This run uses the ASAP7 PDK with modified .lib files. The gates' delay, capacitance and power values were changed, so the results differ from those of the original ASAP7. The other PDK files (.lef, .gds, wire RC) are unchanged.

### config.mk
export PLATFORM = asap7
export DESIGN_NAME = fetch_queue
export DESIGN_NICKNAME = d
export VERILOG_FILES = /design/src/rtl/cpu_types_pkg.sv /design/src/rtl/fetch_fifo.sv /design/src/rtl/fetch_queue.sv
export SDC_FILE = /design/constraint.sdc
export NUM_CORES = 1
export LEC_CHECK = 0
export BUFFER_PORTS_ARGS = -buffer_cell BUFx2_ASAP7_75t_R
export CORE_ASPECT_RATIO = 0.9
export CORE_MARGIN = 1.2
export CORE_UTILIZATION = 39
export CORNER = TC
export CTS_CLUSTER_SIZE = 10
export DETAILED_ROUTE_END_ITERATION = 7
export PLACE_DENSITY_LB_ADDON = 0.1
export SLEW_MARGIN = 10
export SYNTH_ARGS = -nofsm -noshare
export SYNTH_HDL_FRONTEND = slang
export SYNTH_SLANG_ARGS = --single-unit
export TC_NLDM_LIB_FILES = /design/modified/asap7sc7p5t_AO_RVT_TT_nldm_211120.lib /design/modified/asap7sc7p5t_INVBUF_RVT_TT_nldm_220122.lib /design/modified/asap7sc7p5t_OA_RVT_TT_nldm_211120.lib /design/modified/asap7sc7p5t_SIMPLE_RVT_TT_nldm_211120.lib /design/modified/asap7sc7p5t_SEQ_RVT_TT_nldm_220123.lib
### constraint.sdc
# times in ps, capacitances in fF
create_clock -name CLK -period 370 [get_ports CLK]
set_clock_uncertainty 15 [all_clocks]
set_input_delay 74 -clock CLK [delete_from_list [all_inputs] [get_ports CLK]]
set_output_delay 74 -clock CLK [all_outputs]
set_load 0.5 [all_outputs]
### src/rtl/cpu_types_pkg.sv
// +-----------------------------------------------------------------------+
// | cpu_types_pkg                                                         |
// | Shared CPU types: word, fetch queue record and fetch FSM encoding.    |
// | Revision: 1.0                                                         |
// +-----------------------------------------------------------------------+
`default_nettype none

package cpu_types_pkg;

  typedef logic [31:0] word_t;

  typedef struct packed {
    word_t pc;
    word_t npc;
    word_t instr;
  } fetch_entry_t;

  typedef enum logic [0:0] {
    FQ_RUN    = 1'b0,
    FQ_HALTED = 1'b1
  } fetch_state_t;

  localparam logic [5:0] HALT_OPCODE = 6'b111111;

endpackage

`default_nettype wire

### src/rtl/fetch_fifo.sv
// +-----------------------------------------------------------------------+
// | fetch_fifo                                                            |
// | DEPTH x fetch_entry_t synchronous FIFO with push/pop/flush and head.  |
// | Revision: 1.0                                                         |
// +-----------------------------------------------------------------------+
`default_nettype none

module fetch_fifo
  import cpu_types_pkg::*;
#(
  parameter int DEPTH = 4
) (
  input  logic                   CLK,
  input  logic                   RST,
  input  logic                   push,
  input  logic                   pop,
  input  logic                   flush,
  input  fetch_entry_t           wr_data,
  output fetch_entry_t           head,
  output logic                   head_valid,
  output logic                   full,
  output logic [$clog2(DEPTH):0] count
);

  localparam int                   c_PTR_W   = $clog2(DEPTH);
  localparam logic [c_PTR_W:0]     c_FULL    = (c_PTR_W + 1)'(DEPTH);
  localparam logic [c_PTR_W:0]     c_CNT_ONE = (c_PTR_W + 1)'(1);
  localparam logic [c_PTR_W-1:0]   c_PTR_ONE = c_PTR_W'(1);

  fetch_entry_t       r_mem [DEPTH];
  logic [c_PTR_W-1:0] r_rd_ptr;
  logic [c_PTR_W-1:0] r_wr_ptr;
  logic [c_PTR_W:0]   r_count;
  logic               w_push;
  logic               w_pop;

  assign full       = (r_count == c_FULL);
  assign head_valid = (r_count != '0);
  assign head       = r_mem[r_rd_ptr];
  assign count      = r_count;

  // Guard against misuse so the pointers can never lap each other.
  assign w_push = push & ~full;
  assign w_pop  = pop & head_valid;

  always_ff @(posedge CLK) begin
    if (RST || flush) begin
      r_rd_ptr <= '0;
      r_wr_ptr <= '0;
      r_count  <= '0;
    end else begin
      if (w_push) r_wr_ptr <= r_wr_ptr + c_PTR_ONE;
      if (w_pop)  r_rd_ptr <= r_rd_ptr + c_PTR_ONE;
      case ({w_push, w_pop})
        2'b10:   r_count <= r_count + c_CNT_ONE;
        2'b01:   r_count <= r_count - c_CNT_ONE;
        default: r_count <= r_count;
      endcase
    end
  end

  always_ff @(posedge CLK) begin
    if (w_push && !RST && !flush) r_mem[r_wr_ptr] <= wr_data;
  end

endmodule

`default_nettype wire

### src/rtl/fetch_queue.sv
// +-----------------------------------------------------------------------+
// | fetch_queue                                                           |
// | Prefetch queue between icache port and decode; halt and redirect.     |
// | Revision: 1.0                                                         |
// +-----------------------------------------------------------------------+
`default_nettype none

module fetch_queue
  import cpu_types_pkg::*;
#(
  parameter int          DEPTH   = 4,
  parameter logic [31:0] PC_INIT = 32'h0,
  parameter logic [5:0]  HALT_OP = HALT_OPCODE,
  parameter logic [31:0] PC_STEP = 32'd4
) (
  input  logic                   CLK,
  input  logic                   RST,
  output logic                   iREN,
  output logic [31:0]            iaddr,
  input  logic                   ihit,
  input  logic [31:0]            iload,
  input  logic                   dmem_busy,
  input  logic                   redirect,
  input  logic [31:0]            redirect_pc,
  input  logic                   dec_ready,
  output logic                   if_valid,
  output logic [31:0]            if_instr,
  output logic [31:0]            if_pc,
  output logic [31:0]            if_npc,
  output logic                   halted,
  output logic [$clog2(DEPTH):0] occupancy
);

  fetch_state_t r_state;
  fetch_state_t w_state_next;
  word_t        r_fetch_pc;
  fetch_entry_t w_wr_entry;
  fetch_entry_t w_head;
  logic         w_head_valid;
  logic         w_full;
  logic         w_run;
  logic         w_push;
  logic         w_pop;

  // State register
  always_ff @(posedge CLK) begin
    if (RST) r_state <= FQ_RUN;
    else     r_state <= w_state_next;
  end

  // Next-state: a redirect cancels any halt, including one fetched this cycle
  always_comb begin
    w_state_next = r_state;
    if (redirect)
      w_state_next = FQ_RUN;
    else if (w_push && (iload[31:26] == HALT_OP))
      w_state_next = FQ_HALTED;
  end

  // Output decode
  always_comb begin
    w_run  = (r_state == FQ_RUN);
    halted = (r_state == FQ_HALTED);
  end

  assign iREN   = ~RST & w_run & ~w_full & ~dmem_busy & ~redirect;
  assign iaddr  = r_fetch_pc;
  assign w_push = iREN & ihit;
  assign w_pop  = w_head_valid & dec_ready & ~redirect;

  assign w_wr_entry = '{pc: r_fetch_pc, npc: r_fetch_pc + PC_STEP, instr: iload};

  always_ff @(posedge CLK) begin
    if (RST)           r_fetch_pc <= PC_INIT;
    else if (redirect) r_fetch_pc <= {redirect_pc[31:2], 2'b00};
    else if (w_push)   r_fetch_pc <= r_fetch_pc + PC_STEP;
  end

  fetch_fifo #(
    .DEPTH (DEPTH)
  ) u_fifo (
    .CLK        (CLK),
    .RST        (RST),
    .push       (w_push),
    .pop        (w_pop),
    .flush      (redirect),
    .wr_data    (w_wr_entry),
    .head       (w_head),
    .head_valid (w_head_valid),
    .full       (w_full),
    .count      (occupancy)
  );

  assign if_valid = w_head_valid;
  assign if_instr = w_head_valid ? w_head.instr : '0;
  assign if_pc    = w_head_valid ? w_head.pc    : '0;
  assign if_npc   = w_head_valid ? w_head.npc   : '0;

endmodule

`default_nettype wire

### asap7_excerpts/config.mk
# Some lines of asap7/config.mk
# A value set with ?= is a default, which the design's own settings replace.
export DONT_USE_CELLS          = *x1p*_ASAP7* *xp*_ASAP7*
export DONT_USE_CELLS          += SDF* ICG*
export IO_PLACER_H             ?= M4
export IO_PLACER_V             ?= M5
export MIN_ROUTING_LAYER       ?= M2
export MIN_CLK_ROUTING_LAYER   ?= M4
export MAX_ROUTING_LAYER       ?= M7
### asap7_excerpts/tech.lef
# Some lines of asap7/lef/asap7_tech_1x_201209.lef
LAYER M2
  TYPE ROUTING ;
  DIRECTION HORIZONTAL ;
  WIDTH 0.018 ;
  PITCH 0.045 0.036 ;
END M2
LAYER M3
  TYPE ROUTING ;
  DIRECTION VERTICAL ;
  PITCH 0.036 ;
  WIDTH 0.018 ;
END M3
LAYER M4
  TYPE ROUTING ;
  DIRECTION HORIZONTAL ;
  PITCH 0.048 ;
  WIDTH 0.024 ;
END M4
LAYER M5
  TYPE ROUTING ;
  DIRECTION VERTICAL ;
  PITCH 0.048 ;
  WIDTH 0.024 ;
END M5
LAYER M6
  TYPE ROUTING ;
  DIRECTION HORIZONTAL ;
  PITCH 0.064 ;
  WIDTH 0.032 ;
END M6
LAYER M7
  TYPE ROUTING ;
  DIRECTION VERTICAL ;
  PITCH 0.064 ;
  WIDTH 0.032 ;
  TYPE ROUTING ;
  DIRECTION VERTICAL ;
END M7
# Some lines of asap7/lef/asap7sc7p5t_28_R_1x_220121a.lef
SITE asap7sc7p5t
  CLASS CORE ;
  SIZE 0.054 BY 0.270 ;
END asap7sc7p5t
### asap7_excerpts/setRC.tcl
# Some lines of asap7/setRC.tcl
# Resistance in kohm and capacitance in fF, per um of wire. Final timing uses extracted values instead.
set_layer_rc -layer M2 -resistance 4.62311E-02 -capacitance 1.84542E-01
set_layer_rc -layer M3 -resistance 3.63251E-02 -capacitance 1.53955E-01
set_layer_rc -layer M4 -resistance 2.03083E-02 -capacitance 1.89434E-01
set_layer_rc -layer M5 -resistance 1.93005E-02 -capacitance 1.71593E-01
set_layer_rc -layer M6 -resistance 1.18619E-02 -capacitance 1.76146E-01
set_layer_rc -layer M7 -resistance 1.25311E-02 -capacitance 1.47030E-01
set_wire_rc -signal -resistance 3.23151E-02 -capacitance 1.73323E-01
set_wire_rc -clock -resistance 5.13971E-02 -capacitance 1.44549E-01
### asap7_excerpts/modified/cells.lib
/* Modified .lib (not the original ASAP7 values) */
/* An excerpt, not the whole library; the values are the modified ones that the flow read. Cells:
   for some kinds of gate, the type with the most instances after synthesis of the first run. It
   also covers part of the worst setup path after synthesis of the first run. Delay tables are given
   for some arcs of that path, cut to the rows and columns near its slews and loads. The other
   tables are samples, cut to their first index points. Units and nominal conditions, the same in
   each file, are given once. Other cells, attributes and tables are omitted. */
/* /design/modified/asap7sc7p5t_AO_RVT_TT_nldm_211120.lib (modified) */
library (asap7sc7p5t_AO_RVT_TT_nldm_211120) {
  delay_model : table_lookup;
  capacitive_load_unit (1,ff);
  leakage_power_unit : "1pW";
  time_unit : "1ps";
  voltage_unit : "1V";
  nom_voltage : 0.7;
  lu_table_template (delay_template_7x7_x1) {
    variable_1 : input_net_transition;
    variable_2 : total_output_net_capacitance;
  }
  cell (AO21x1_ASAP7_75t_R) {
    area : 0.08748;
    leakage_power () {
      value : 60.6665;
    }
    pin (Y) {
      direction : output;
      function : "(A1 * A2) + (B)";
      max_capacitance : 46.08;
      timing () {
        related_pin : "A2";
        timing_sense : positive_unate;
        timing_type : combinational;
        cell_rise (delay_template_7x7_x1) {
          index_1 ("10, 20");
          index_2 ("0.72, 1.44");
          values ( \
            "19.9788, 23.5699", \
            "23.1332, 26.7112" \
          );
        }
      }
    }
    pin (A1) {
      direction : input;
      capacitance : 0.483742;
    }
    pin (A2) {
      direction : input;
      capacitance : 0.495917;
    }
    pin (B) {
      direction : input;
      capacitance : 0.496541;
    }
  }
}
/* /design/modified/asap7sc7p5t_INVBUF_RVT_TT_nldm_220122.lib (modified) */
library (asap7sc7p5t_INVBUF_RVT_TT_nldm_211120) {
  lu_table_template (delay_template_7x7_x1) {
    variable_1 : input_net_transition;
    variable_2 : total_output_net_capacitance;
  }
  cell (BUFx2_ASAP7_75t_R) {
    area : 0.0729;
    leakage_power () {
      value : 109.141;
    }
    pin (Y) {
      direction : output;
      function : "A";
      max_capacitance : 92.16;
      timing () {
        related_pin : "A";
        timing_sense : positive_unate;
        timing_type : combinational;
        cell_rise (delay_template_7x7_x1) {
          index_1 ("10, 20, 40, 80");
          index_2 ("2.88, 5.76");
          values ( \
            "15.5563, 19.8666", \
            "17.8605, 22.0746", \
            "21.728, 25.986", \
            "26.9416, 31.2305" \
          );
        }
      }
    }
    pin (A) {
      direction : input;
      capacitance : 0.560993;
    }
  }
  cell (BUFx3_ASAP7_75t_R) {
    area : 0.08748;
    pin (Y) {
      direction : output;
      function : "A";
      max_capacitance : 92.16;
      timing () {
        related_pin : "A";
        timing_sense : positive_unate;
        timing_type : combinational;
        cell_rise (delay_template_7x7_x1) {
          index_1 ("10, 20");
          index_2 ("2.88, 5.76, 11.52");
          values ( \
            "13.6522, 16.6053, 22.1246", \
            "15.9394, 18.8727, 24.3328" \
          );
        }
      }
    }
    pin (A) {
      direction : input;
      capacitance : 0.661069;
    }
  }
  cell (INVx1_ASAP7_75t_R) {
    area : 0.04374;
    leakage_power () {
      value : 27.6258;
    }
    pin (Y) {
      direction : output;
      function : "!A";
      max_capacitance : 46.08;
      timing () {
        related_pin : "A";
        timing_sense : negative_unate;
        timing_type : combinational;
        cell_rise (delay_template_7x7_x1) {
          index_1 ("5, 10, 20");
          index_2 ("0.72, 1.44, 2.88");
          values ( \
            "6.83808, 9.74284, 15.4197", \
            "8.61237, 11.4997, 17.1398", \
            "11.4773, 15.1159, 20.953" \
          );
        }
      }
    }
    pin (A) {
      direction : input;
      capacitance : 0.750113;
    }
  }
}
/* /design/modified/asap7sc7p5t_OA_RVT_TT_nldm_211120.lib (modified) */
library (asap7sc7p5t_OA_RVT_TT_nldm_211120) {
  lu_table_template (delay_template_7x7_x1) {
    variable_1 : input_net_transition;
    variable_2 : total_output_net_capacitance;
  }
  power_lut_template (power_template_7x7_x1) {
    variable_1 : input_transition_time;
    variable_2 : total_output_net_capacitance;
  }
  cell (OA21x2_ASAP7_75t_R) {
    area : 0.10206;
    leakage_power () {
      value : 85.3546;
    }
    pin (Y) {
      direction : output;
      function : "(A1 * B) + (A2 * B)";
      max_capacitance : 92.16;
      timing () {
        related_pin : "A1";
        timing_sense : positive_unate;
        timing_type : combinational;
        cell_rise (delay_template_7x7_x1) {
          index_1 ("5, 10");
          index_2 ("1.44, 2.88, 5.76");
          values ( \
            "15.5658, 18.2874, 23.0111", \
            "16.6882, 19.4079, 24.1258" \
          );
        }
      }
      internal_power () {
        related_pin : "B";
        when : "(!A1 * A2)";
        rise_power (power_template_7x7_x1) {
          index_1 ("5, 10, 20");
          index_2 ("1.44, 2.88");
          values ( \
            "0.202526, 0.212313", \
            "0.198208, 0.2077", \
            "0.193329, 0.197723" \
          );
        }
      }
    }
    pin (A1) {
      direction : input;
      capacitance : 0.64898;
    }
    pin (A2) {
      direction : input;
      capacitance : 0.684322;
    }
    pin (B) {
      direction : input;
      capacitance : 0.670005;
    }
  }
}
/* /design/modified/asap7sc7p5t_SIMPLE_RVT_TT_nldm_211120.lib (modified) */
library (asap7sc7p5t_SIMPLE_RVT_TT_nldm_211120) {
  lu_table_template (delay_template_7x7_x1) {
    variable_1 : input_net_transition;
    variable_2 : total_output_net_capacitance;
  }
  power_lut_template (power_template_7x7_x1) {
    variable_1 : input_transition_time;
    variable_2 : total_output_net_capacitance;
  }
  cell (AND2x2_ASAP7_75t_R) {
    area : 0.08748;
    leakage_power () {
      value : 113.837;
    }
    pin (Y) {
      direction : output;
      function : "(A * B)";
      max_capacitance : 92.16;
    }
    pin (A) {
      direction : input;
      capacitance : 0.420494;
    }
    pin (B) {
      direction : input;
      capacitance : 0.4579;
    }
  }
  cell (AND3x1_ASAP7_75t_R) {
    area : 0.08748;
    pin (Y) {
      direction : output;
      function : "(A * B * C)";
      max_capacitance : 46.08;
      timing () {
        related_pin : "B";
        timing_sense : positive_unate;
        timing_type : combinational;
        cell_rise (delay_template_7x7_x1) {
          index_1 ("20, 40");
          index_2 ("1.44, 2.88, 5.76");
          values ( \
            "31.2828, 37.984, 50.2712", \
            "35.4649, 42.2683, 54.6293" \
          );
        }
      }
    }
    pin (A) {
      direction : input;
      capacitance : 0.513087;
    }
    pin (B) {
      direction : input;
      capacitance : 0.481123;
    }
    pin (C) {
      direction : input;
      capacitance : 0.480492;
    }
  }
  cell (NAND2x1_ASAP7_75t_R) {
    area : 0.08748;
    leakage_power () {
      value : 66.6019;
    }
    pin (Y) {
      direction : output;
      function : "(!A) + (!B)";
      max_capacitance : 46.08;
      timing () {
        related_pin : "A";
        timing_sense : negative_unate;
        timing_type : combinational;
        cell_rise (delay_template_7x7_x1) {
          index_1 ("5, 10, 20");
          index_2 ("0.72, 1.44");
          values ( \
            "9.96202, 12.8076", \
            "11.6088, 14.5478", \
            "15.1207, 18.0043" \
          );
        }
      }
      internal_power () {
        related_pin : "B";
        rise_power (power_template_7x7_x1) {
          index_1 ("5, 10, 20");
          index_2 ("0.72, 1.44, 2.88");
          values ( \
            "0.22104, 0.229833, 0.236955", \
            "0.212344, 0.219233, 0.227202", \
            "0.203742, 0.208984, 0.216924" \
          );
        }
      }
    }
    pin (A) {
      direction : input;
      capacitance : 0.92087;
    }
    pin (B) {
      direction : input;
      capacitance : 0.921008;
    }
  }
  cell (NOR2x1_ASAP7_75t_R) {
    area : 0.08748;
    leakage_power () {
      value : 39.3901;
    }
    pin (Y) {
      direction : output;
      function : "(!A * !B)";
      max_capacitance : 46.08;
      timing () {
        related_pin : "A";
        timing_sense : negative_unate;
        timing_type : combinational;
        cell_rise (delay_template_7x7_x1) {
          index_1 ("5, 10");
          index_2 ("2.88, 5.76");
          values ( \
            "14.0571, 22.8144", \
            "15.2977, 24.0712" \
          );
        }
      }
    }
    pin (A) {
      direction : input;
      capacitance : 0.931265;
    }
    pin (B) {
      direction : input;
      capacitance : 0.945977;
    }
  }
  cell (OR3x1_ASAP7_75t_R) {
    area : 0.08748;
    leakage_power () {
      value : 46.4297;
    }
    pin (Y) {
      direction : output;
      function : "(A) + (B) + (C)";
      max_capacitance : 46.08;
      timing () {
        related_pin : "A";
        timing_sense : positive_unate;
        timing_type : combinational;
        cell_rise (delay_template_7x7_x1) {
          index_1 ("5, 10");
          index_2 ("0.72, 1.44, 2.88");
          values ( \
            "9.71243, 11.9464, 16.1919", \
            "10.9357, 13.1655, 17.4177" \
          );
        }
      }
    }
    pin (A) {
      direction : input;
      capacitance : 0.567849;
    }
    pin (B) {
      direction : input;
      capacitance : 0.53094;
    }
    pin (C) {
      direction : input;
      capacitance : 0.531214;
    }
  }
  cell (TIELOx1_ASAP7_75t_R) {
    area : 0.04374;
    leakage_power () {
      value : 0.960242;
    }
    pin (L) {
      direction : output;
      function : "0";
    }
  }
  cell (XNOR2x2_ASAP7_75t_R) {
    area : 0.16038;
    leakage_power () {
      value : 222.345;
    }
    pin (Y) {
      direction : output;
      function : "(A * B) + (!A * !B)";
      max_capacitance : 92.16;
      timing () {
        related_pin : "A";
        timing_sense : positive_unate;
        timing_type : combinational;
        when : "B";
        cell_rise (delay_template_7x7_x1) {
          index_1 ("5, 10, 20");
          index_2 ("1.44, 2.88, 5.76");
          values ( \
            "27.0364, 31.5991, 39.4349", \
            "28.4619, 33.024, 40.8613", \
            "31.2375, 35.7845, 43.5927" \
          );
        }
      }
    }
    pin (A) {
      direction : input;
      capacitance : 0.84621;
    }
    pin (B) {
      direction : input;
      capacitance : 0.818103;
    }
  }
}
/* /design/modified/asap7sc7p5t_SEQ_RVT_TT_nldm_220123.lib (modified) */
library (asap7sc7p5t_SEQ_RVT_TT_nldm_220123) {
  lu_table_template (delay_template_7x7) {
    variable_1 : input_net_transition;
    variable_2 : total_output_net_capacitance;
  }
  power_lut_template (passive_power_template_7x1) {
    variable_1 : input_transition_time;
  }
  cell (DFFHQNx1_ASAP7_75t_R) {
    area : 0.2916;
    leakage_power () {
      value : 197.574;
    }
    pin (QN) {
      direction : output;
      function : "IQN";
      max_capacitance : 46.08;
      timing () {
        related_pin : "CLK";
        timing_sense : non_unate;
        timing_type : rising_edge;
        cell_rise (delay_template_7x7) {
          index_1 ("5, 10, 20");
          index_2 ("0.72, 1.44, 2.88");
          values ( \
            "41.2593, 45.5475, 52.5315", \
            "42.7779, 47.0709, 54.0565", \
            "45.6452, 49.9395, 56.9242" \
          );
        }
      }
    }
    pin (CLK) {
      direction : input;
      capacitance : 0.398778;
      internal_power () {
        when : "(!D * !QN)";
        fall_power (passive_power_template_7x1) {
          index_1 ("5, 10");
          values ( \
            "0.636959, 0.63315" \
          );
        }
      }
    }
    pin (D) {
      direction : input;
      capacitance : 0.46941;
    }
    ff (IQN,IQNN) {
      clocked_on : "CLK";
      next_state : "!D";
    }
  }
}
Results with the modified .lib:
* Yosys cells after proc, flatten, opt, wreduce, memory -nomap -nowiden
Memory sizes are Yosys's and may differ from the RTL's. A register that Yosys moved wholly into a read port is not among the register bits.
Cells that the tools add are included.
Widths: inputs -> output; s select.
** Word-level totals
- Flip-flop bits (word level) :: 40
- Memory bits (writable) :: 384
- Input bits :: 70
- Output and inout bits :: 134
- Word-level logic and storage cells :: 50
- Memories kept :: 1
** Memory list
- u_fifo.r_mem :: words 4, width 96, rd ports 1, clocked after memory_dff 1, write ports 1, line fetch_fifo.sv:30 : fetch_entry_t r_mem [DEPTH];
** Operators by class
- $add $sub $neg :: 5
- Eq/ne operators :: 4
- Multiplexer cells :: 10
- Bitwise operators :: 14
- Reductions and logical operators :: 10
** Operator list (number)
- $mux 32 :: 5
- $add 32x3->32 const B :: 1
- $and 1x1->1 :: 9
- $eq 6x6->1 const B :: 1
- $pmux 3 s2 :: 1
- $not 1->1 :: 5
- $add 2x1->2 const B :: 2
- $mux 2 :: 2
- $reduce_bool 2->1 :: 2
- $add 3x1->3 const B :: 1
- $eq 3x3->1 const B :: 1
- $logic_and 1x1->1 :: 3
- $reduce_bool 3->1 :: 1
- $sub 3x1->3 const B :: 1
- $eq 2x1->1 const B :: 1
- $eq 2x2->1 const B :: 1
- $logic_not 1->1 :: 2
- $mux 1 :: 2
- $reduce_or 2->1 :: 1
- $logic_or 1x1->1 :: 1

* Depth between registers and ports, before layout
Gate-level depths: netlist of the first run.
- Word-level depth :: 11
- Depth in mapped cells :: 10
- Depth with buffers taken out :: 6

* Hierarchy
From an unflattened synthesis of the first run, not the netlist that was laid out.
** Second synthesis, totals
- Cell total of the unflattened synthesis :: 2591
- Area total of the unflattened synthesis :: 309.213 um2
** Modules (own cells, without submodules)
- fetch_fifo :: times used 1, cells each 2159, area an instance 263.300 um2, sequential area each 114.599 um2
- fetch_queue :: times used 1, cells each 432, area an instance 45.912 um2, sequential area each 9.040 um2

* Worst setup path before layout of the first run
No wires, ideal clock.
- Path type :: input port to flip-flop
- Start :: input redirect
- End :: memory u_fifo.r_mem[0][18] in the netlist's numbering
- Setup time :: 17.2 ps
- Data arrival time :: 286.6 ps
- Data required time :: 337.8 ps
- Path slack :: 51.2 ps
- Stages :: 9
- Buffers on the path :: 4
- Cell sequence :: NOR2x1 > AND3x1 > AND3x1 > BUFx2 > AND3x1 > BUFx3 > BUFx3 > BUFx3 > AO21x1
** On the way
- Longest elaborated chain between the ends :: 8
- Elaborated cells between the ends (all ways) :: 9
- Classes of those cells :: mux (2); bitwise (4); reduce/logical (3)
** Ends and longest elaborated chain
- start: declaration :: line fetch_queue.sv:23 : input logic redirect,
- $not 1->1 :: line fetch_queue.sv:66 : assign iREN = ~RST & w_run & ~w_full & ~dmem_busy & ~redirect;
- $and 1x1->1 :: line fetch_queue.sv:66
- $and 1x1->1 :: line fetch_queue.sv:68 : assign w_push = iREN & ihit;
- $and 1x1->1 :: line fetch_fifo.sv:43 : assign w_push = push & ~full;
- $logic_and 1x1->1 :: line fetch_fifo.sv:63 : if (w_push && !RST && !flush) r_mem[r_wr_ptr] <= wr_data;
- $logic_and 1x1->1 * :: line fetch_fifo.sv:63
- $mux 1 * :: line fetch_fifo.sv:63
- $mux 1 (not written as such) * :: line fetch_fifo.sv:63
- end: declaration :: line fetch_fifo.sv:30
Mark *: on every way between the ends. The rest lies on a longest branch, timed or not.

* Cells and area after synthesis of the first run, for the excerpt's cell types
** Instances and area
- DFFHQNx1 :: number 408, area of all instances 118.973 um2
- NAND2x1 :: number 323, area of all instances 28.256 um2
- OA21x2 :: number 261, area of all instances 26.638 um2
- AO21x1 :: number 239, area of all instances 20.908 um2
- INVx1 :: number 229, area of all instances 10.016 um2
- BUFx2 :: number 211, area of all instances 15.382 um2
- AND2x2 :: number 136, area of all instances 11.897 um2
- NOR2x1 :: number 131, area of all instances 11.460 um2
- XNOR2x2 :: number 18, area of all instances 2.887 um2
- OR3x1 :: number 16, area of all instances 1.400 um2
- AND3x1 :: number 15, area of all instances 1.312 um2
- BUFx3 :: number 14, area of all instances 1.225 um2
- TIELOx1 :: number 1, area of all instances 0.044 um2
- other types (19) :: number 272, area of all instances 32.499 um2
- all cells :: number 2274, area of all instances 282.896 um2

* Cell delays on the worst setup path before layout of the first run
No wires, ideal clock.
** Launch
- Path type :: input port to flip-flop
- Arrival at the input port :: 74.0 ps
** Arc by arc
- NOR2x1 :: pins A->Y, edges fall->rise, slew at the input 0.0 ps, load 4.37 fF, arc delay 17.3 ps
- AND3x1 :: pins C->Y, edges rise->rise, slew at the input 32.4 ps, load 2.20 fF, arc delay 36.5 ps
- AND3x1 :: pins B->Y, edges rise->rise, slew at the input 26.5 ps, load 2.00 fF, arc delay 35.3 ps
- BUFx2 :: pins A->Y, edges rise->rise, slew at the input 24.7 ps, load 5.45 fF, arc delay 22.5 ps
- AND3x1 :: pins C->Y, edges rise->rise, slew at the input 19.4 ps, load 0.66 fF, arc delay 26.7 ps
- BUFx3 :: pins A->Y, edges rise->rise, slew at the input 13.5 ps, load 5.09 fF, arc delay 16.7 ps
- BUFx3 :: pins A->Y, edges rise->rise, slew at the input 13.4 ps, load 8.32 fF, arc delay 19.8 ps
- BUFx3 :: pins A->Y, edges rise->rise, slew at the input 19.9 ps, load 4.96 fF, arc delay 18.0 ps
- AO21x1 :: pins A2->Y, edges rise->rise, slew at the input 13.2 ps, load 0.47 fF, arc delay 19.7 ps
** End of the path
- Data arrival time :: 286.6 ps
- Data required time :: 337.8 ps
- Path slack :: 51.2 ps

Results with the modified .lib:
==> results by group, run 1 <==
Outcome
  – Result of the run: finished with violations
  – Violations in the final reports: setup timing

Setup path
  – Critical Path AT: 295 ps
  – Worst stage delay on the critical path: 60 ps
  – Type of the worst setup path: flip-flop to primary output
  – Startpoint kind of the worst setup timing path: flip-flop
  – Maximum fanout along the worst path: 71
  – Slowest cell on the critical path: DFFHQNx3_ASAP7_75t_R
  – Sequence of cells on the critical path: BUFx6f -> BUFx12f -> NAND2x2 -> OA211x2 -> OA21x2 -> BUFx2
  – Data required time at the worst endpoint: 281 ps
  – Capturing element type of the critical path: primary output

CTS
  – Number of levels in the clock H-tree: 2
  – Clock sink total: 408
  – CTS buffer count: 46
  – CTS tree: built
  – Clock Tree Buf Depth: 3
  – Clk pin slew, worst setup/hold paths: 7 ps
  – Clk Latency, worst-skew pair: 67 ps
  – CTS Hold Buffers Added: 0
  – Cell at the root of the clock tree: BUFx8_ASAP7_75t_R

Placement
  – GPL Wtd Cong: 0.548
  – Post-DP HPWL: 4280 µm
  – Count of input and output buffers: 195
  – Total cell area at the placement stage: 295 µm²

Final layout
  – Share of layout cells above drive strength 1: 39.9%
  – Final cell utilization of the core: 43.6%
  – Most frequent standard cell in the layout excluding fill and tap cells: DFFHQNx1_ASAP7_75t_R
  – Area Overhead vs Synth: 10.6%
  – Antenna diode count: 0
  – Commonest non-fill, non-tap cells in the layout: 406 x DFFHQNx1_ASAP7_75t_R, 312 x NAND2x1_ASAP7_75t_R, 261 x OA21x2_ASAP7_75t_R, 239 x AO21x1_ASAP7_75t_R, 229 x INVx1_ASAP7_75t_R
  – Fill cell count: 3589
  – Final-stage net count: 2435
  – Fin area: 313 µm²

Floorplanning
  – Starting density of the core: 39.4%
  – Die Wd: 30.8 µm
  – Die area: 861 µm²
  – Site Rows: 94
  – Die Span Y: 28.0 µm
  – Top Ports: 204
  – Core Area: 718 µm²

STA
  – Relative slew slack: 46.9%
  – Maximum operating frequency: 2.60 GHz
  – Setup Total Neg Slack: -87.7 ps
  – Period Utilization, post-route: 104%
  – RSZ-0062 raised after global routing: yes
  – Shortest clock period the worst path allows after layout: 384 ps
  – Slew at the pin closest to its max-slew limit: 170 ps
  – Worst hold margin: 12.7 ps
  – Worst path setup slack after routing: -14.4 ps
  – Number of setup violations in the final report: 11
  – Number of endpoints with negative hold slack in the final report: 0
  – Slew Viols, Final: 0

Detailed routing
  – Violation count after the first detailed-routing iteration: 419
  – Drt pass-1 iters: 5
  – Routed wirelength normalized by instance count: 2.62 µm
  – Final wirelength: 6830 µm
  – Post-detailed-route count of antenna-violating nets: 0
  – Via Count: 19531
  – Residual DRC: 0
  – Vias per cell: 7.48

Power and ir drop
  – Reported leakage power: 228 nW
  – Power spent charging and discharging nets: 0.000734 W
  – Net switching share of the total power: 19.8%
  – Pint: 0.00297 W
  – Gate power share: 12.4%
  – Part of the total power dissipated in sequential elements: 47.0%
  – Cell Pwr Density: 11900 nW/µm²
  – Total power: 0.00371 W
  – Largest vdd supply drop: 4.61 mV
  – Part of the total power dissipated in the clock network: 40.6%

Synth
  – Yosys warning total: 1
  – Average footprint of a synthesized cell: 0.124 µm²
  – Ys flop type: DFFHQNx1_ASAP7_75t_R
  – Sequential cell area fraction in the yosys report: 42.1%
  – Gate count of the mapped netlist: 2274
  – Synth async-reset ratio: 0%
  – Post-synth design cell area: 283 µm²
  – Number of distinct library cell variants in the gate-level netlist after synthesis: 32
  – Count of state elements after synthesis: 408

Hold path
  – Worst hold path class: input pin to flip-flop

GRT
  – GR Overflow Total: 0
  – Maximum number of pins on one net before global-route repair: 93
  – Overall routing resource usage: 9.23%
  – Vias in the first global route: 17709
  – Global-route wire length before repair: 10100 µm

Job
  – Max-cap violations: 0
## metrics by stage
| step | worst slack (ps) | instances |
|---|---|---|
| 6_report | -14.4 | 2611 |
| 3_3_place_gp | 5.92 | 2545 |
| 2_1_floorplan | 51.2 | 2279 |
| 4_1_cts | 1.05 | 2603 |
| 3_5_place_dp | 3.74 | 2545 |
| 5_1_grt | -4.24 | 2611 |
## critical path, delay by kind of cell (launching register included)
family | cells | cell delay (ps)
and+or+nand+nor | 1 | 34
AOI/OAI and AO/OA | 2 | 39
DFF | 1 | 60
buffers and inverters | 3 | 45
## per-layer routing
metal | routed length (µm) | track usage [%] | vias to the layer above
M1 | - | - | 7606
M2 | 2940 | 22.2 | 10861
M3 | 3200 | 18.4 | 871
M4 | 473 | 2.17 | 193
M5 | 218 | 2.13 | 0
M6 | 0 | 0 | 0
M7 | 0 | 0 | -
## Yosys cell counts (3+ instances only)
cell	instances	area, µm²
DFFHQNx1_ASAP7_75t_R	408	119
NAND2x1_ASAP7_75t_R	323	28.3
OA21x2_ASAP7_75t_R	261	26.6
AO21x1_ASAP7_75t_R	239	20.9
INVx1_ASAP7_75t_R	229	10.0
BUFx2_ASAP7_75t_R	211	15.4
OA211x2_ASAP7_75t_R	185	21.6
AND2x2_ASAP7_75t_R	136	11.9
NOR2x1_ASAP7_75t_R	131	11.5
AO32x1_ASAP7_75t_R	23	2.68
XNOR2x2_ASAP7_75t_R	18	2.89
OR3x1_ASAP7_75t_R	16	1.40
AND3x1_ASAP7_75t_R	15	1.31
AO22x1_ASAP7_75t_R	14	1.84
BUFx3_ASAP7_75t_R	14	1.22
OR4x1_ASAP7_75t_R	11	1.12
OR2x2_ASAP7_75t_R	7	0.612
XNOR2x1_ASAP7_75t_R	5	0.875
OR5x1_ASAP7_75t_R	4	0.467
AND4x1_ASAP7_75t_R	3	0.306
AOI21x1_ASAP7_75t_R	3	0.350
NOR3x1_ASAP7_75t_R	3	0.481
## power groups by stage
stage | clock network (W) | registers [W] | logic (W)
2_1_floorplan | 0 | 0.00176 | 0.000401
3_3_place_gp | 0 | 0.00176 | 0.000455
3_5_place_dp | 0 | 0.00176 | 0.000457
4_1_cts | 0.00152 | 0.00174 | 0.000460
5_1_grt | 0.00157 | 0.00175 | 0.000484
6_report | 0.00150 | 0.00174 | 0.000460
## final timing paths
kind                                           from             endpoint  slack, ps  depth (start not counted)
worst min-delay path                            RST            iaddr[16]         13                          2
worst max register to register             iaddr[5]            iaddr[22]         36                          6
worst min register to register  u_fifo.r_mem[3][62]  u_fifo.r_mem[3][62]         41                          2
worst max-delay path                      flip-flop          if_instr[1]        -14                          6
## cell type report
class / instances / area (µm²) / area share [%]
flip-flops and latches: 408 / 119 / 38.1
multi-input cells: 1410 / 138 / 44.0
clock inverters: 2 / 0.365 / 0.117
well taps: 236 / 6.88 / 2.20
repair buffers: 263 / 23.3 / 7.45
clock buffers: 56 / 15.0 / 4.80
inverters: 229 / 10.1 / 3.23
repair inverters: 1 / 0.0875 / 0.0280
tie cells: 6 / 0.262 / 0.0839
## logic make-up after synthesis
family | share of synthesized area [%]
XOR/XNOR | 1.44
buffers and inverters | 9.46
flip-flops | 42.1
AO/OA/AOI/OAI | 26.5
other | 0.0155
AND/OR/NAND/NOR | 20.5
## sequential cells by signal, indices dropped and copies added, names as in the netlist, named ones only
name,flops
u_fifo.r_rd_ptr,2
iaddr,30
u_fifo.r_wr_ptr,2
halted,1
u_fifo.count,3
u_fifo.r_mem,368
## repair_timing
item,CTS,global route
endpoints found under the setup margin,0,84
setup buffers,0,6
resized for setup,0,31
No activity file was read; power rests on OpenSTA's default activity.
==> run 2: changes to the inputs <==
--- a/config.mk
+++ b/config.mk
@@ -13,6 +13,7 @@
 export CTS_CLUSTER_SIZE = 10
 export DETAILED_ROUTE_END_ITERATION = 7
 export PLACE_DENSITY_LB_ADDON = 0.1
+export REMOVE_ABC_BUFFERS = 1
 export SLEW_MARGIN = 10
 export SYNTH_ARGS = -nofsm -noshare
 export SYNTH_HDL_FRONTEND = slang
Results with the modified .lib:
==> run 2 against run 1 <==
Die area unchanged. Critical path depth up 1. Non-clock buffer count up 16. First-iteration DRC count up 19%. Maximum frequency up 1.6%. Sequential cell count unchanged. Global-route usage up 0.18 points. Sequential power about the same. Clock power up 6%. The flow still finishes with violations (setup timing). Highest routed layer unchanged.
==> results by group, run 2 (synthesis results as in run 1) <==
Final layout
  – Share of layout cells above drive strength 1: 41.5% (+1.6 points)
  – Fill cell count: 3663 (+2.1%)
  – Most flop-heavy register: u_fifo.r_mem
  – Area Overhead vs Synth: 12.5%
  – Most frequent standard cell in the layout excluding fill and tap cells: DFFHQNx1_ASAP7_75t_R
  – Antenna diode count: 0 (unchanged)
  – Number of flip-flops in the largest register: 368 (unchanged)
  – Commonest non-fill, non-tap cells in the layout: 406 x DFFHQNx1_ASAP7_75t_R, 289 x NAND2x1_ASAP7_75t_R, 261 x OA21x2_ASAP7_75t_R, 239 x AO21x1_ASAP7_75t_R, 229 x INVx1_ASAP7_75t_R
  – Final-stage net count: 2450 (+0.62%)
  – Non-filler instance count after layout: 2636 (+0.96%)

STA
  – Relative slew slack: 62.5% (+16 points)
  – RSZ-0062 raised after global routing: yes
  – Worst path setup slack after routing: -8.51 ps (+5.92 ps)
  – Slew Viols, Final: 0 (unchanged)
  – Slew at the pin closest to its max-slew limit: 120 ps (-49.6 ps)
  – Maximum operating frequency: 2.64 GHz (+1.6%)
  – Number of endpoints with negative hold slack in the final report: 0 (unchanged)
  – Number of setup violations in the final report: 12 (+1)
  – Shortest clock period the worst path allows after layout: 379 ps (-5.92 ps)
  – Period Utilization, post-route: 102% (-1.6 points)

GRT
  – Vias in the first global route: 17825 (+0.66%)
  – Global-route track usage on M2: 23.1% (+0.89 points)
  – Maximum number of pins on one net before global-route repair: 153 (+65%)
  – GR Overflow Total: 0 (unchanged)
  – Most Used Layer, Global Route: M2
  – Overall routing resource usage: 9.42% (+0.18 points)
  – Global Route M3 Usage: 18.3% (-0.12 points)
  – Global-route wire length before repair: 10300 µm (+1.8%)
  – M4 routing resource usage after global routing: 2.69% (+0.52 points)

Setup path
  – Critical Path AT: 290 ps (-6 ps)
  – Capturing element type of the critical path: primary output
  – Slowest cell on the critical path: DFFHQNx3_ASAP7_75t_R
  – Maximum fanout along the worst path: 34 (-52%)
  – Sequence of cells on the critical path: BUFx6f -> BUFx3 -> BUFx16f -> NAND2x1 -> OA211x2 -> OA21x2 -> BUFx2
  – Worst reg2reg path depth: 6 (unchanged)
  – Type of the worst setup path: flip-flop to primary output
  – Worst setup endpoint: if_npc[18]
  – Endpoint of the worst-slack reg-to-reg timing path: iaddr[22]
  – Worst stage delay on the critical path: 68 ps (+8 ps)
  – Startpoint kind of the worst setup timing path: flip-flop
  – Worst reg2reg startpoint: iaddr[6]
  – Data required time at the worst endpoint: 281 ps (about the same)
  – Register-to-Register Setup Slack: 35 ps (-2 ps)

Hold path
  – Cell depth of the worst min-delay path: 2 (unchanged)
  – Worst hold path class: input pin to flip-flop

Floorplanning
  – Die Span Y: 28.0 µm (unchanged)
  – Die area: 861 µm² (unchanged)
  – Site Rows: 94 (unchanged)
  – Starting density of the core: 39.4% (unchanged)
  – Die Wd: 30.8 µm (unchanged)
  – Top Ports: 204 (unchanged)
  – Core Area: 718 µm² (unchanged)

Detailed routing
  – Drt pass-1 iters: 4 (-1)
  – Residual DRC: 0 (unchanged)
  – Routed wirelength normalized by instance count: 2.71 µm (+3.7%)
  – Violation count after the first detailed-routing iteration: 499 (+19%)
  – Wire length on M3: 3300 µm (+3.1%)
  – Via Count: 19947 (+2.1%)
  – Vias per cell: 7.57 (+1.2%)
  – Post-detailed-route count of antenna-violating nets: 0 (unchanged)
  – Final wirelength: 7150 µm (+4.7%)
  – Routed length on M2: 3070 µm (+4.5%)
  – Wire length on M4: 602 µm (+27%)

Placement
  – Count of input and output buffers: 195 (unchanged)
  – Cell count after placement: 2546 (+0.039%)
  – Post-DP HPWL: 4390 µm (+2.5%)
  – GPL Wtd Cong: 0.541 (-1.2%)
  – Setup Slack @ Placement: 18.3 ps (+14.6 ps)

CTS
  – Clk Latency, worst-skew pair: 67 ps (about the same)
  – Clock sink total: 408 (unchanged)
  – Cell at the root of the clock tree: BUFx8_ASAP7_75t_R
  – CTS tree: built
  – CTS buffer count: 46 (unchanged)
  – Clk pin slew, worst setup/hold paths: 8 ps (about the same)
  – Clock Tree Buf Depth: 3 (unchanged)
  – Number of levels in the clock H-tree: 2 (unchanged)

Power and ir drop
  – Cell Pwr Density: 11900 nW/µm² (+0.72%)
  – Reported leakage power: 239 nW (+4.5%)
  – Largest vdd supply drop: 4.62 mV (+0.26%)

Outcome
  – Violations in the final reports: setup timing
  – Result of the run: finished with violations

Job
  – Max-cap violations: 0 (unchanged)
[run 2: critical path: cells and delay by family (launching register included)]
kind                   cells  cell delay (ps)
AO/OA/AOI/OAI              2               38
buffers and inverters      4               61
flip-flops                 1               68
AND/OR/NAND/NOR            1               24
[run 2: layout make-up]
class	instances	area (µm²)	share of cell area, %
Clock inverter	1	0.0437	0.0137
Sequential cell	408	119	37.4
Inverter	229	10.0	3.16
Clock buffer	67	16.3	5.12
Tap cell	236	6.88	2.16
Tie cell	6	0.262	0.0824
Multi-Input combinational cell	1410	139	43.7
Timing Repair Buffer	279	26.6	8.34
[run 2: worst min-delay path by stage]
stage | startpoint | end | slack, ps
final | RST | iaddr[16] | 9
after global routing | RST | iaddr[16] | 4
after CTS | RST | iaddr[16] | 4
after detailed placement | u_fifo.r_mem[3][61] | u_fifo.r_mem[3][61] | 41
after global placement | u_fifo.r_mem[2][62] | u_fifo.r_mem[2][62] | 41
after floorplan | u_fifo.r_mem[0][77] | u_fifo.r_mem[0][77] | 40
[run 2: timing repair]
| item | 4_1_cts | 5_1_grt |
|---|---|---|
| gates resized for setup | 16 | 29 |
| setup buffers | 1 | 11 |
| gates cloned | 0 | 9 |
| hold buffers | 0 | 0 |
| hold endpoints to repair | 0 | 0 |
| setup endpoints to repair | 23 | 61 |
| pin swaps | 13 | 11 |
[run 2: power by group]
part	internal (W)	switching, W	leakage (nW)	total [W]
Sequential	0.00166	0.0000892	77.6	0.00175
Combinational	0.000309	0.000157	141	0.000465
Clock	0.00108	0.000509	20.0	0.00159
[run 2: stage by stage]
stage	cell area [µm²]	utilization (%)	power, W	setup TNS [ps]	hold WS [ps]
after floorplan	266	-	0.00214	-182384	39.6
after global placement	295	41.1	0.00222	0	41.4
after detailed placement	295	41.1	0.00222	0	41.3
after CTS	313	43.5	0.00381	0	4.08
after global routing	318	44.3	0.00389	-196	4.36
final	318	44.3	0.00380	-67.2	9.22
[run 2: per-layer routing]
| metal | up-vias | share of wire, % |
|---|---|---|
| M1 | 7646 | - |
| M2 | 11103 | 43 |
| M3 | 1009 | 46 |
| M4 | 189 | 8.4 |
| M5 | 0 | 2.5 |
| M6 | 0 | 0 |
| M7 | - | 0 |
